===== src/rtl/i2s_pkg.sv =====
// Shared types and helpers for the I2S slave receiver.
package i2s_pkg;

    typedef enum logic [1:0] {IDLE, SYNC, LEFT, RIGHT} rx_state_t;

    localparam logic I2S_LEFT  = 1'b0;
    localparam logic I2S_RIGHT = 1'b1;

    function automatic int cnt_width(input int data_width);
        return $clog2(data_width + 1);
    endfunction

endpackage


===== src/rtl/i2s_sync_edge.sv =====
// N-stage synchroniser for an asynchronous input, with optional rising-edge pulse.
module i2s_sync_edge #(
    parameter int STAGES  = 2,
    parameter bit EDGE_EN = 1'b0
) (
    input  logic clk,
    input  logic rst,
    input  logic d,
    output logic q,
    output logic rise
);

    logic [STAGES-1:0] pipe;

    always_ff @(posedge clk) begin
        if (rst) pipe <= '0;
        else     pipe <= {pipe[STAGES-2:0], d};
    end

    assign q = pipe[STAGES-1];

    generate
        if (EDGE_EN) begin : g_edge
            logic prev;
            always_ff @(posedge clk) begin
                if (rst) prev <= 1'b0;
                else     prev <= q;
            end
            assign rise = q & ~prev;
        end else begin : g_no_edge
            assign rise = 1'b0;
        end
    endgenerate

endmodule


===== src/rtl/i2s_slave_rx.sv =====
// I2S slave receiver: resynchronises SCK/WS/SD, deserialises MSB-first
// left/right words and holds each stereo pair in a valid/ready register.
module i2s_slave_rx
    import i2s_pkg::*;
#(
    parameter int DATA_WIDTH  = 24,
    parameter int SYNC_STAGES = 2
) (
    input  logic                  lmmi_clk_i,
    input  logic                  reset_i,
    input  logic                  conf_en_i,
    input  logic                  i2s_sck_i,
    input  logic                  i2s_ws_i,
    input  logic                  i2s_sd_i,
    input  logic                  sample_ready_i,
    output logic [DATA_WIDTH-1:0] left_dat_o,
    output logic [DATA_WIDTH-1:0] right_dat_o,
    output logic                  sample_valid_o,
    output logic                  overrun_o,
    output logic                  short_slot_o,
    output logic                  locked_o
);

    localparam int CW = cnt_width(DATA_WIDTH);

    logic sck_s, sck_rise, ws_s, ws_rise, sd_s, sd_rise;
    logic unused_ok;

    i2s_sync_edge #(.STAGES(SYNC_STAGES), .EDGE_EN(1'b1)) u_sck (
        .clk(lmmi_clk_i), .rst(reset_i), .d(i2s_sck_i), .q(sck_s), .rise(sck_rise));
    i2s_sync_edge #(.STAGES(SYNC_STAGES), .EDGE_EN(1'b0)) u_ws (
        .clk(lmmi_clk_i), .rst(reset_i), .d(i2s_ws_i), .q(ws_s), .rise(ws_rise));
    i2s_sync_edge #(.STAGES(SYNC_STAGES), .EDGE_EN(1'b0)) u_sd (
        .clk(lmmi_clk_i), .rst(reset_i), .d(i2s_sd_i), .q(sd_s), .rise(sd_rise));

    assign unused_ok = ^{sck_s, ws_rise, sd_rise};

    rx_state_t             state;
    logic                  ws_last;
    logic [CW-1:0]         cnt, cnt_nx;
    logic [DATA_WIDTH-1:0] shreg, word_nx, left_hold;
    logic                  slot_short;

    // Word as it stands once the current bit is stored; excess bits fall away.
    always_comb begin
        word_nx = shreg;
        for (int i = 0; i < DATA_WIDTH; i++) begin
            if (cnt == CW'(DATA_WIDTH - 1 - i)) word_nx[i] = sd_s;
        end
        cnt_nx     = (cnt < CW'(DATA_WIDTH)) ? cnt + CW'(1) : cnt;
        slot_short = (cnt_nx < CW'(DATA_WIDTH));
    end

    always_ff @(posedge lmmi_clk_i) begin
        if (reset_i) begin
            state          <= IDLE;
            ws_last        <= I2S_LEFT;
            cnt            <= '0;
            shreg          <= '0;
            left_hold      <= '0;
            left_dat_o     <= '0;
            right_dat_o    <= '0;
            sample_valid_o <= 1'b0;
            overrun_o      <= 1'b0;
            short_slot_o   <= 1'b0;
            locked_o       <= 1'b0;
        end else begin
            overrun_o    <= 1'b0;
            short_slot_o <= 1'b0;
            if (sample_valid_o && sample_ready_i) sample_valid_o <= 1'b0;

            if (!conf_en_i) begin
                state          <= IDLE;
                locked_o       <= 1'b0;
                sample_valid_o <= 1'b0;
                shreg          <= '0;
                cnt            <= '0;
            end else begin
                case (state)
                    IDLE: begin
                        state <= SYNC;
                        shreg <= '0;
                        cnt   <= '0;
                    end
                    SYNC: if (sck_rise) begin
                        ws_last <= ws_s;
                        if (ws_last == I2S_RIGHT && ws_s == I2S_LEFT) begin
                            state    <= LEFT;
                            locked_o <= 1'b1;
                        end
                    end
                    LEFT, RIGHT: if (sck_rise) begin
                        ws_last <= ws_s;
                        if (ws_s != ws_last) begin
                            // The bit on the WS-change rise still belongs to the closing slot.
                            shreg        <= '0;
                            cnt          <= '0;
                            short_slot_o <= slot_short;
                            if (state == LEFT) begin
                                left_hold <= word_nx;
                                state     <= RIGHT;
                            end else begin
                                left_dat_o     <= left_hold;
                                right_dat_o    <= word_nx;
                                sample_valid_o <= 1'b1;
                                overrun_o      <= sample_valid_o && !sample_ready_i;
                                state          <= LEFT;
                            end
                        end else begin
                            shreg <= word_nx;
                            cnt   <= cnt_nx;
                        end
                    end
                    default: state <= IDLE;
                endcase
            end
        end
    end

endmodule


===== config.mk =====
export PLATFORM = ihp-sg13g2
export DESIGN_NAME = i2s_slave_rx
export DESIGN_NICKNAME = d
export VERILOG_FILES = /design/src/rtl/i2s_pkg.sv /design/src/rtl/i2s_sync_edge.sv /design/src/rtl/i2s_slave_rx.sv
export SDC_FILE = /design/constraint.sdc
export NUM_CORES = 1
export LEC_CHECK = 0
export BUFFER_PORTS_ARGS = -buffer_cell sg13g2_buf_2
export CORE_AREA = 20 20 177 180
export DETAILED_ROUTE_END_ITERATION = 8
export DIE_AREA = 0 0 197 200
export HOLD_SLACK_MARGIN = 0.15
export PLACE_DENSITY = 0.7
export RECOVER_POWER = 100
export SKIP_CTS_REPAIR_TIMING = 1
export SLEW_MARGIN = 15
export SYNTH_ARGS = -nofsm -noshare
export SYNTH_HDL_FRONTEND = slang
export SYNTH_SLANG_ARGS = --single-unit

===== constraint.sdc =====
create_clock -name lmmi_clk_i -period 2.12 [get_ports lmmi_clk_i]
set_clock_uncertainty 0.05 [all_clocks]
set_input_delay 0.212 -clock lmmi_clk_i [delete_from_list [all_inputs] [get_ports lmmi_clk_i]]
set_output_delay 0.212 -clock lmmi_clk_i [all_outputs]
set_load 0.02 [all_outputs]

* Word level (Yosys, flattened, before mapping)
Cells that the tools add are included. W data, S select, Z words.
Word-level totals: input port bits 7, output and inout bits 52, flip-flop bits (word level) 115
Operators by class: magnitude comparators 2, reduce and logical (&&, ||, !) cells 18, mux-type cells 42, equality and inequality tests 31, bitwise logic cells 8, add/subtract/negate cells 1
Operators by type and width (number):
- $mux W24 | 2
- $pmux W24 S2 | 1
- $eq A5 B4 Y1 const B | 8
- $eq A5 B5 Y1 const B | 8
- $mux W1 | 30
- $eq A5 B3 Y1 const B | 4
- $mux W5 | 3
- $eq A5 B2 Y1 const B | 2
- $lt A5 B5 Y1 const B | 2
- $pmux W5 S2 | 1
- $reduce_and A5 Y1 | 2
- $mux W2 | 4
- $ne A2 B2 Y1 const B | 4
- $not A1 Y1 | 7
- $pmux W2 S3 | 1
- $reduce_and A3 Y1 | 2
- $reduce_or A6 Y1 | 1
- $add A5 B1 Y5 const B | 1
- $eq A5 B1 Y1 const B | 1
- $logic_not A5 Y1 | 1
- $reduce_or A5 Y1 | 1
- $eq A2 B2 Y1 const B | 2
- $reduce_and A4 Y1 | 1
- $reduce_or A2 Y1 | 2
- 9 further kinds | 11

* Logic depth before layout (Yosys ltp)
Gate-level depths: netlist (run 1).
depth in word-level cells 6, gate-level depth with buffers 7

* Hierarchy
From an unflattened synthesis (run 1), not the netlist that was laid out.
Second synthesis, totals: cells, all modules 613, area, all modules 10560.5 um^2
Modules (own cells, without submodules):
- i2s_slave_rx | times used 1, area each 10086.9 um^2, cells each 591, seq. area each 5290.8 um^2
- i2s_sync_edge (u_sd ...) | times used 2, area each 137.9 um^2, cells each 7, seq. area each 98.0 um^2
- i2s_sync_edge (u_sck) | times used 1, area each 197.8 um^2, cells each 8, seq. area each 147.0 um^2

* Worst setup path before layout (run 1)
Ideal clock, no wire load.
path kind reg2reg, from register u_ws.pipe[1], to register left_hold[20], path slack 0.924 ns, library setup time 0.119 ns, stages on the path, launching flop included 7, data required time 1.951 ns, arrival time 1.027 ns, cells stage by stage dfrbpq_1 buf_8 xnor2_1 nor4_2 buf_8 nand3_1 nor2b_1
On the way: longest elaborated chain between the ends 2
Ends and longest elaborated chain:
- start: declaration | line i2s_sync_edge.sv:13 | logic [STAGES-1:0] pipe;
- start signal: assignment | line i2s_sync_edge.sv:17 | else pipe <= {pipe[STAGES-2:0], d};
- $ne A1 B1 Y1 | line i2s_slave_rx.sv:94 | if (ws_s != ws_last) begin
- $reduce_and A5 Y1 (no source line)
- end signal: assignment | line i2s_slave_rx.sv:100 | left_hold <= word_nx;
- end: declaration | line i2s_slave_rx.sv:41 | logic [DATA_WIDTH-1:0] shreg, word_nx, left_hold;
Every way passes these cells. A chain may end at the register's enable or synchronous reset.

* Final worst setup path (run 1)
from register u_ws.pipe[1], to register right_dat_o[11]
On the way: longest elaborated chain between the ends 2
Ends and longest elaborated chain:
- $ne A1 B1 Y1 | line i2s_slave_rx.sv:94
- $reduce_and A5 Y1 (no source line)
- end signal: assignment | line i2s_slave_rx.sv:104 | right_dat_o <= word_nx;
- end: declaration | line i2s_slave_rx.sv:17 | output logic [DATA_WIDTH-1:0] right_dat_o,
Every way passes these cells.

==> metrics.md, run 1 <==
| Metric | Value |
|---|---|
| Status | `complete, but fails checks` |
| Failing checks | `max-fanout violations` |
| DR vias | `4380` |
| Share of the synthesized area in the top cell type | `58.30%` |
| Die area | `39400 sq um` |
| Tap cells | `0` |
| Count of final max-slew check failures | `0` |
| Drt pass-1 iters | `4` |
| Io pins | `59` |
| Top FF cell, synth | `dfrbpq_1` |
| Netlist cell types | `30` |
| DRT iter0 DRCs | `201` |
| Grt ovf | `0` |
| Fin. Hold Viols | `0` |
| Power density cells | `495.2 nW/um^2` |
| Clock latency on the worst-skew pair | `370 ps` |
| Avg Inst Size Synth | `17.86 sq um` |
| Most numerous cell in the Yosys netlist | `dfrbpq_1` |
| VDD IR-drop max | `17.83 mV` |
| Max-fanout violation count | `1` |
| Die Span Y | `200 um` |
| Crit path launch | `u_ws.pipe[1]` |
| Core box area | `24250 sq um` |
| R2r startpoint | `u_ws.pipe[1]` |
| Setup violators final | `0` |
| Worst Setup Path Type | `reg -> reg` |
| Row count | `41` |
| Post-synth top area cell | `dfrbpq_1` |
| Initial Util | `39.85%` |
| Die width | `197 um` |
| Area grow syn2layout | `28.54%` |
| Crit path to | `right_dat_o[11]` |
| Share of layout cells above drive strength 1 | `7.614%` |
| Unrepaired setup endpoints after global routing | `false` |
| Reg2Reg Setup Slack | `450 ps` |
| Htree depth | `5` |
| Max Fclk | `0.5984 GHz` |
| Clock tree buffer depth | `3` |
| Crit share post-route | `78.83%` |
| Util after Layout | `51.22%` |
| Worst hold path class | `reg -> reg` |
| Arrival time worst endpoint | `1850 ps` |
| Max-slew headroom | `82.67%` |
| Clock Tree Root | `buf_8` |
| WP data required | `2300 ps` |
| Gr usage total | `6.554%` |
| Max_cap viols | `0` |
| HPWL after DPL | `14000 um` |
| Antenna diodes | `0` |
| Worst slew pin tran | `434.6 ps` |
| First-pass GRT wire length | `29250 um` |
| Number of global-route vias before repair | `4466` |
| Dpl cell area | `10890 sq um` |
| Critical R2R Capture | `right_dat_o[11]` |
| Final instance area | `12420 sq um` |
| Clock transition at path regs | `20 ps` |
| Initial antenna violation count | `0` |
| Placer Congestion | `0.4929` |
| Hold depth | `1` |
| Synthesized flop and latch total | `115` |
| Antenna Nets Post-Route | `0` |
| Final Critical Period | `1671 ps` |
| Crit Path Max Fanout | `8` |
| Synth Cell Area | `9663 sq um` |
| LEAKAGE | `809.2 nW` |
| Setup tns final | `0 ps` |
| Largest net degree at the start of global routing | `17` |
| CTS buffer count | `49` |
| Total wire length | `18680 um` |
| Ranking of synthesized cells by area | `dfrbpq_1 (58%), o21ai_1 (7.6%), a21oi_1 (7.3%)` |
| Sequential share of the synthesized area | `58.30%` |
| R2R cell count | `6` |
| Wire length per cell | `23.71 um` |
| Fin Hold WS | `205.3 ps` |
| Yosys warns | `1` |
| Crit end category | `register` |
| Routed vias/inst | `5.558` |
| I/O Buffers | `58` |
| CP Launch Type | `register` |
| Synth top cells by count | `dfrbpq_1 (115), nand2_1 (81), o21ai_1 (81)` |
| Post-synthesis instance total | `541` |
| CTS tree | `done` |
| Residual DRC | `0` |
| Sinks on Clock Net | `115` |
| Nets | `784` |
-- metrics by stage --
step	std cells	power [mW]	worst slack, ps
2_1_floorplan	655	3.024	924.3
3_3_place_gp	720	3.038	573.8
3_5_place_dp	720	3.039	493.4
4_1_cts	782	6.179	485.1
5_1_grt	788	6.310	302.1
6_report	788	6.151	448.9
-- per-layer routing --
| layer | vias up | track usage, % | wire length (um) |
|---|---|---|---|
| Metal1 | 2310 | - | - |
| Metal2 | 1959 | 16.97 | 10090 |
| Metal3 | 111 | 9.781 | 7718 |
| Metal4 | 0 | 0.4007 | 877 |
| Metal5 | - | 0 | 0 |
-- cell usage in the layout (no fill, tap or decap), drive strengths merged --
| cell | instances |
|---|---|
| and2 | 7 |
| nand2 | 81 |
| a21oi | 78 |
| tiehi | 115 |
| a21o | 4 |
| dfrbpq | 115 |
| and4 | 1 |
| nand3b | 4 |
| dlygate4sd3 | 6 |
| a221oi | 4 |
| nor2 | 9 |
| nand3 | 8 |
| nand2b | 7 |
| nor3 | 17 |
| and3 | 3 |
| mux2 | 15 |
| buf | 161 |
| nor2b | 19 |
| xnor2 | 1 |
| or4 | 1 |
| inv | 34 |
| nand4 | 5 |
| o21ai | 81 |
| nor4 | 7 |
| or2 | 5 |
-- state kept, by name, indices dropped and copies added (netlist names) --
signal	count
u_ws.pipe	2
sample_valid_o	1
right_dat_o	24
state	2
left_hold	24
locked_o	1
u_sck.g_edge.prev	1
left_dat_o	24
shreg	24
ws_last	1
short_slot_o	1
u_sd.pipe	2
cnt	5
u_sck.pipe	2
overrun_o	1
-- logic make-up after synthesis --
logic type                share of synthesized area, %
DFF                                              58.30
muxes                                            2.854
xor gates and xnor gates                        0.1502
AOI/OAI and AO/OA                                16.05
and+or+nand+nor                                  15.55
buffers and inverters                            7.022
other                                          0.07510
-- where the power goes --
part	switching [mW]	internal (mW)
clock network	0.872	2.25
logic	0.0556	0.0214
registers	0.00327	2.95
total	0.931	5.22
-- worst max-delay path, cell delays in order (launching register included) --
cell,delay [ps]
dfrbpq_1,240
xnor2_1,240
nor4_2,380
buf_1,240
buf_1,200
o21ai_1,100
a21oi_1,90
-- worst min-delay path by stage --
stage | from | end | slack [ps]
2_1_floorplan | u_sck.pipe[0] | u_sck.pipe[1] | 200
5_1_grt | u_sd.pipe[0] | u_sd.pipe[1] | 220
6_report | u_ws.pipe[0] | u_ws.pipe[1] | 210
4_1_cts | i2s_sd_i | u_sd.pipe[0] | -70
3_3_place_gp | u_sck.pipe[0] | u_sck.pipe[1] | 200
3_5_place_dp | u_ws.pipe[0] | u_ws.pipe[1] | 200
-- final cells by class --
cell class                 count  area (sq um)
clock buffer                  49          1504
clock inverter                13         70.76
sequential                   115          5634
timing repair buffer         118         919.9
tie                          115         834.6
inverter                      21         114.3
fill                        1380         11830
multi-input combinational    357          3344
No activity file was read; power rests on OpenSTA's default activity.
==> inputs of run 2 (changes only) <==
Settings changed: PLACE_DENSITY 0.7 to 0.72.
Clock period 2.12 ns to 1.35 ns, I/O delays scaled along.
==> run 2 against run 1 <==
Count of clock-buffer cells in the layout is the same. Clock power grew 56%. Sequential power increased by 57%. Global-route usage is 0.56 points lower. Sequential share of layout area fell by 0.75 points. Via count down 1.3%. Critical endpoint is now right_dat_o[15]. Routed wire length down 6.8%. The run still ends with max-fanout violations unresolved.
==> metrics.md, run 2 (synthesized netlist as in run 1, its figures left out) <==
| Metric | Value |
|---|---|
| Commonest non-fill, non-tap cell in the layout | `tiehi` |
| Worst slew pin tran | `265.0 ps (-169.6 ps)` |
| DRT iter0 DRCs | `215 (+7.0%)` |
| Clock Tree Root | `buf_8` |
| Crit share post-route | `93.99% (+15 points)` |
| Worst hold path class | `reg -> reg` |
| Crit path launch | `ws_last` |
| Max-slew headroom | `89.43% (+6.8 points)` |
| Wire length per cell | `21.57 um (-9.0%)` |
| Hold depth | `1 (unchanged)` |
| Power density cells | `763.2 nW/um^2 (+54%)` |
| Antenna diodes | `0 (unchanged)` |
| Initial Util | `39.85% (unchanged)` |
| Commonest non-fill, non-tap cells in the layout | `tiehi (115), dfrbpq_1 (114), buf_1 (109)` |
| R2R cell count | `6 (unchanged)` |
| Clock latency on the worst-skew pair | `360 ps (about the same)` |
| CTS buffer count | `49 (unchanged)` |
| Residual DRC | `0 (unchanged)` |
| Die Span Y | `200 um (unchanged)` |
| Max-fanout violation count | `1 (unchanged)` |
| Initial antenna violation count | `0 (unchanged)` |
| Crit end category | `register` |
| Placer Congestion | `0.4906 (-0.47%)` |
| Fin. Hold Viols | `0 (unchanged)` |
| Sinks on Clock Net | `115 (unchanged)` |
| Worst Setup Path Type | `reg -> reg` |
| Grt ovf | `0 (unchanged)` |
| Clock tree buffer depth | `3 (unchanged)` |
| HPWL after DPL | `12980 um (-7.3%)` |
| Largest net degree at the start of global routing | `17 (unchanged)` |
| Die width | `197 um (unchanged)` |
| Final Critical Period | `1269 ps (-402.3 ps)` |
| Max_cap viols | `0 (unchanged)` |
| Share of layout cells above drive strength 1 | `9.542% (+1.9 points)` |
| R2r startpoint | `ws_last` |
| Antenna Nets Post-Route | `0 (unchanged)` |
| Area grow syn2layout | `30.74%` |
| Crit Path Max Fanout | `8 (unchanged)` |
| DR vias | `4323 (-1.3%)` |
| CTS tree | `done` |
| Number of global-route vias before repair | `4425 (-0.92%)` |
| Row count | `41 (unchanged)` |
| Io pins | `59 (unchanged)` |
| I/O Buffers | `58 (unchanged)` |
| Nets | `803 (+2.4%)` |
| Hold path start | `u_sck.pipe[0]` |
| Setup violators final | `0 (unchanged)` |
| Core box area | `24250 sq um (unchanged)` |
| Hold worst-path end | `u_sck.pipe[1]` |
| Count of final max-slew check failures | `0 (unchanged)` |
| Total wire length | `17410 um (-6.8%)` |
| Status | `complete, but fails checks` |
| Failing checks | `max-fanout violations` |
| Tap cells | `0 (unchanged)` |
| Routed vias/inst | `5.357 (-3.6%)` |
| Wire length on Metal4 | `476 um (-46%)` |
| Setup tns final | `0 ps (unchanged)` |
| Max Fclk | `0.7881 GHz (+32%)` |
| Cells after DPL | `738 (+2.5%)` |
| Metal2 wire length | `9236 um (-8.4%)` |
| CP Launch Type | `register` |
| Reg2Reg Setup Slack | `80 ps (-370 ps)` |
| Unrepaired setup endpoints after global routing | `false` |
| VDD IR-drop max | `11.12 mV (-38%)` |
| Routed wl Metal3 | `7665 um (-0.69%)` |
| Fillers | `1370 (-0.72%)` |
| Gr usage total | `5.990% (-0.56 points)` |
| Finished Layout Cells | `807 (+2.4%)` |
| Htree depth | `5 (unchanged)` |
| Clock transition at path regs | `20 ps (about the same)` |
| Die area | `39400 sq um (unchanged)` |
| WP data required | `1520 ps (-780 ps)` |
| Highest Signal Layer | `Metal5` |
| Arrival time worst endpoint | `1440 ps (-410 ps)` |
| LEAKAGE | `800.2 nW (-1.1%)` |
| Drt pass-1 iters | `4 (unchanged)` |
| FF+latch area | `5636 sq um (about the same)` |
| Area of the multi-input gates | `3344 sq um (unchanged)` |
| First-pass GRT wire length | `27190 um (-7.0%)` |
| Critical R2R Capture | `right_dat_o[15]` |
[run 2: cell types whose count changed in the layout (fill, tap and decap cells not counted), sizes merged]
cell / before / now
dlygate4sd3: 6 / 7
buf: 161 / 179
[run 2: cell type report]
type	instances	area share, %
Clock inverter	13	0.5601
Sequential cell	115	44.61
Multi-Input combinational cell	357	26.47
Tie cell	115	6.606
Inverter	21	0.9048
Timing Repair Buffer	137	8.947
Clock buffer	49	11.91
[run 2: how the worst max path moves through the flow]
| stage | cells past startpoint | slack, ps | endpoint |
|---|---|---|---|
| global route | 6 | 4 | right_dat_o[15] |
| CTS | 6 | 40 | right_dat_o[15] |
| global placement | 6 | 120 | shreg[19] |
| finish | 6 | 80 | right_dat_o[15] |
| floorplan | 6 | 150 | left_hold[20] |
| detailed placement | 6 | 90 | shreg[19] |
[run 2: power breakdown]
part / total, mW / switching, mW / internal [mW]
logic: 0.128 / 0.0879 / 0.0398
registers: 4.63 / 0.00445 / 4.63
clock network: 4.88 / 1.35 / 3.53
[run 2: metal layers]
layer,GRT usage [%],vias up
Metal2,14.93,1897
Metal5,0,-
Metal3,9.607,70
Metal4,0.06869,3
Metal1,-,2353
[run 2: worst max-delay path, stage by stage (launching register included)]
cell and delay, ps:
dfrbpq_2 200, xnor2_1 170, nor4_2 160, buf_2 180, buf_1 180, o21ai_1 90
a21oi_1 100
[run 2: through the flow]
step / utilization [%] / instance area (sq um) / hold slack, ps / setup slack, ps / power [mW]
floorplan: - / 10490 / 175.1 / 154.3 / 4.749
global placement: 45.50 / 11030 / 199.5 / 124.0 / 4.778
detailed placement: 45.50 / 11030 / 200.3 / 85.16 / 4.779
CTS: 51.99 / 12610 / -151.0 / 44.23 / 9.679
global route: 52.09 / 12630 / 213.0 / 4.333 / 9.902
finish: 52.09 / 12630 / 205.0 / 81.19 / 9.642
==> inputs of run 3 (changes only) <==
Settings changed: CORE_AREA 20 20 177 180 to 20 20 158 161, DIE_AREA 0 0 197 200 to 0 0 178 181, PLACE_DENSITY 0.72 to 0.87.
==> run 3 against run 2 <==
The run still ends with max-fanout violations unresolved. Clock power fell by 42%. Utilization grew 13 points. Setup slack got worse by 4.0 ps. Die area down 18%. Count of clock-buffer cells in the layout unchanged. Routed wire length increased by 4.2%. Sequential cell count unchanged. Combinational power up 5%. Final cell count rose by 0.74%. Critical endpoint is now right_dat_o[17]. Critical path type unchanged.
==> metrics.md, run 3 (synthesized netlist as in run 1, its figures left out) <==
| Metric | Value |
|---|---|
| Placer Congestion | `0.4750 (-3.2%)` |
| Gr usage total | `7.563% (+1.6 points)` |
| Core box area | `18750 sq um (-23%)` |
| Switch Pwr | `1.148 mW (-20%)` |
| Fin Hold WS | `206.9 ps (+1.936 ps)` |
| Clock transition at path regs | `40 ps (+20 ps)` |
| Commonest non-fill, non-tap cell in the layout | `tiehi` |
| Power density cells | `625.2 nW/um^2 (-18%)` |
| Crit share post-route | `94.28% (+0.30 points)` |
| Setup violators final | `0 (unchanged)` |
| Die area | `32220 sq um (-18%)` |
| Status | `complete, but fails checks` |
| Die width | `178 um (-9.6%)` |
| Drt pass-1 iters | `4 (unchanged)` |
| Area grow syn2layout | `25.67%` |
| HPWL after DPL | `13400 um (+3.2%)` |
| WP data required | `1600 ps (+80 ps)` |
| Residual DRC | `0 (unchanged)` |
| Metal2 wire length | `9714 um (+5.2%)` |
| PnR worst setup slack | `77.21 ps (-3.985 ps)` |
| Nets | `809 (+0.75%)` |
| Power Total | `7.592 mW (-21%)` |
| Worst hold path class | `reg -> reg` |
| Worst Setup Path Type | `reg -> reg` |
| Tap cells | `0 (unchanged)` |
| I/O Buffers | `58 (unchanged)` |
| Worst path depth | `7 (+1)` |
| Clock Tree Root | `buf_4` |
| Crit Path Max Fanout | `8 (unchanged)` |
| Crit path launch | `state[0]` |
| DR vias | `4533 (+4.9%)` |
| Critical R2R Capture | `right_dat_o[17]` |
| Commonest non-fill, non-tap cells in the layout | `tiehi (115), dfrbpq_1 (114), buf_1 (104)` |
| Number of global-route vias before repair | `4564 (+3.1%)` |
| Sinks on Clock Net | `115 (unchanged)` |
| Final Critical Period | `1273 ps (+3.985 ps)` |
| CP Launch Type | `register` |
| Clock group share of total power | `37.4% (-13 points)` |
| R2R cell count | `7 (+1)` |
| Routed vias/inst | `5.576 (+4.1%)` |
| Max Fclk | `0.7857 GHz (-0.31%)` |
| Worst slew pin tran | `239.9 ps (-25.11 ps)` |
| Io pins | `59 (unchanged)` |
| CTS buffer count | `49 (unchanged)` |
| Crit path to | `right_dat_o[17]` |
| Cells after DPL | `731 (-0.95%)` |
| Wire length on Metal4 | `708 um (+49%)` |
| CTS tree | `done` |
| Util after Layout | `64.78% (+13 points)` |
| Max-slew headroom | `90.43% (+1.0 points)` |
| R2r startpoint | `state[0]` |
| Share of layout cells above drive strength 1 | `10.58% (+1.0 points)` |
| VDD IR-drop max | `7.295 mV (-34%)` |
| Switching Share | `15.12% (+0.18 points)` |
| CP Buf/Inv Count | `4 (+2)` |
| Clock tree buffer depth | `3 (unchanged)` |
| Fin. Hold Viols | `0 (unchanged)` |
| Max-fanout violation count | `1 (unchanged)` |
| Initial antenna violation count | `0 (unchanged)` |
| Crit end category | `register` |
| Total wire length | `18140 um (+4.2%)` |
| Max_cap viols | `0 (unchanged)` |
| Antenna diodes | `0 (unchanged)` |
| Worst slack at placement | `36.97 ps (-48.19 ps)` |
| Routed wl Metal3 | `7713 um (+0.63%)` |
| Finished Layout Cells | `813 (+0.74%)` |
| Die Span Y | `181 um (-9.5%)` |
| Arrival time worst endpoint | `1520 ps (+80 ps)` |
| Clock latency on the worst-skew pair | `430 ps (+70 ps)` |
| DRT iter0 DRCs | `270 (+26%)` |
| Count of final max-slew check failures | `0 (unchanged)` |
| Dpl cell area | `11020 sq um (about the same)` |
| Slowest cell on crit path | `dfrbpq_1` |
| Internal power | `6.444 mW (-21%)` |
| Failing checks | `max-fanout violations` |
| Antenna Nets Post-Route | `0 (unchanged)` |
| Largest net degree at the start of global routing | `17 (unchanged)` |
| Final instance area | `12140 sq um (-3.9%)` |
| Crit path max-delay family | `buffers and inverters` |
| Flop pwr share | `60.9% (+13 points)` |
| Grt ovf | `0 (unchanged)` |
| Row count | `36 (-12%)` |
| LEAKAGE | `487.4 nW (-39%)` |
| Setup tns final | `0 ps (unchanged)` |
| CP cell instances | `inv_1, nor4_2, buf_4, buf_8, buf_8, o21ai_1, a21oi_1` |
| Htree depth | `5 (unchanged)` |
| Initial Util | `51.55% (+12 points)` |
| Part of the power in combinational logic | `1.8% (+0.5 points)` |
| First-pass GRT wire length | `28190 um (+3.7%)` |
| Crit path largest cell delay | `250 ps (+50 ps)` |
| Critical Path Most Common Cell | `buf_8` |
| Reg2Reg Setup Slack | `80 ps (about the same)` |
| Unrepaired setup endpoints after global routing | `true` |
| Wire length per cell | `22.31 um (+3.4%)` |
==> run 3: layout make-up <==
class | count | area, sq um
clock inverters | 13 | 70.76
multi-input cells | 357 | 3348
repair buffers | 143 | 1285
clock buffers | 49 | 856.4
tie cells | 115 | 834.6
inverters | 21 | 114.3
fillers | 897 | 6603
flip-flops and latches | 115 | 5636
==> run 3: worst register-to-register path: stages (launching register included) <==
cell and delay [ps]:
dfrbpq_1 250, inv_1 110, nor4_2 240, buf_4 200
buf_8 100, buf_8 70, o21ai_1 50, a21oi_1 80
==> run 3: layer usage <==
| layer | GRT usage, % | vias to the layer above | part of all wire (%) |
|---|---|---|---|
| Metal4 | 0.2617 | 0 | 3.9 |
| Metal2 | 19.04 | 2045 | 54 |
| Metal3 | 11.72 | 124 | 43 |
| Metal5 | 0 | - | 0 |
| Metal1 | - | 2364 | - |
==> run 3: power by group through the flow <==
stage / Combinational [mW] / Sequential [mW] / Clock [mW]
after global routing: 0.150 / 4.62 / 3.04
after floorplan: 0.0821 / 4.67 / 0
after global placement: 0.102 / 4.67 / 0
final: 0.135 / 4.62 / 2.84
after CTS: 0.106 / 4.62 / 2.86
after detailed placement: 0.105 / 4.67 / 0
==> run 3: worst min-delay path by stage <==
| stage | to | startpoint | slack, ps | depth (start not counted) |
|---|---|---|---|---|
| 2_1_floorplan | u_sck.pipe[0] | i2s_sck_i | 180 | 1 |
| 3_3_place_gp | u_ws.pipe[1] | u_ws.pipe[0] | 200 | 1 |
| 3_5_place_dp | u_ws.pipe[1] | u_ws.pipe[0] | 200 | 1 |
| 4_1_cts | u_sck.pipe[0] | i2s_sck_i | -210 | 2 |
| 5_1_grt | overrun_o | sample_ready_i | 200 | 4 |
| 6_report | u_ws.pipe[1] | u_ws.pipe[0] | 210 | 1 |
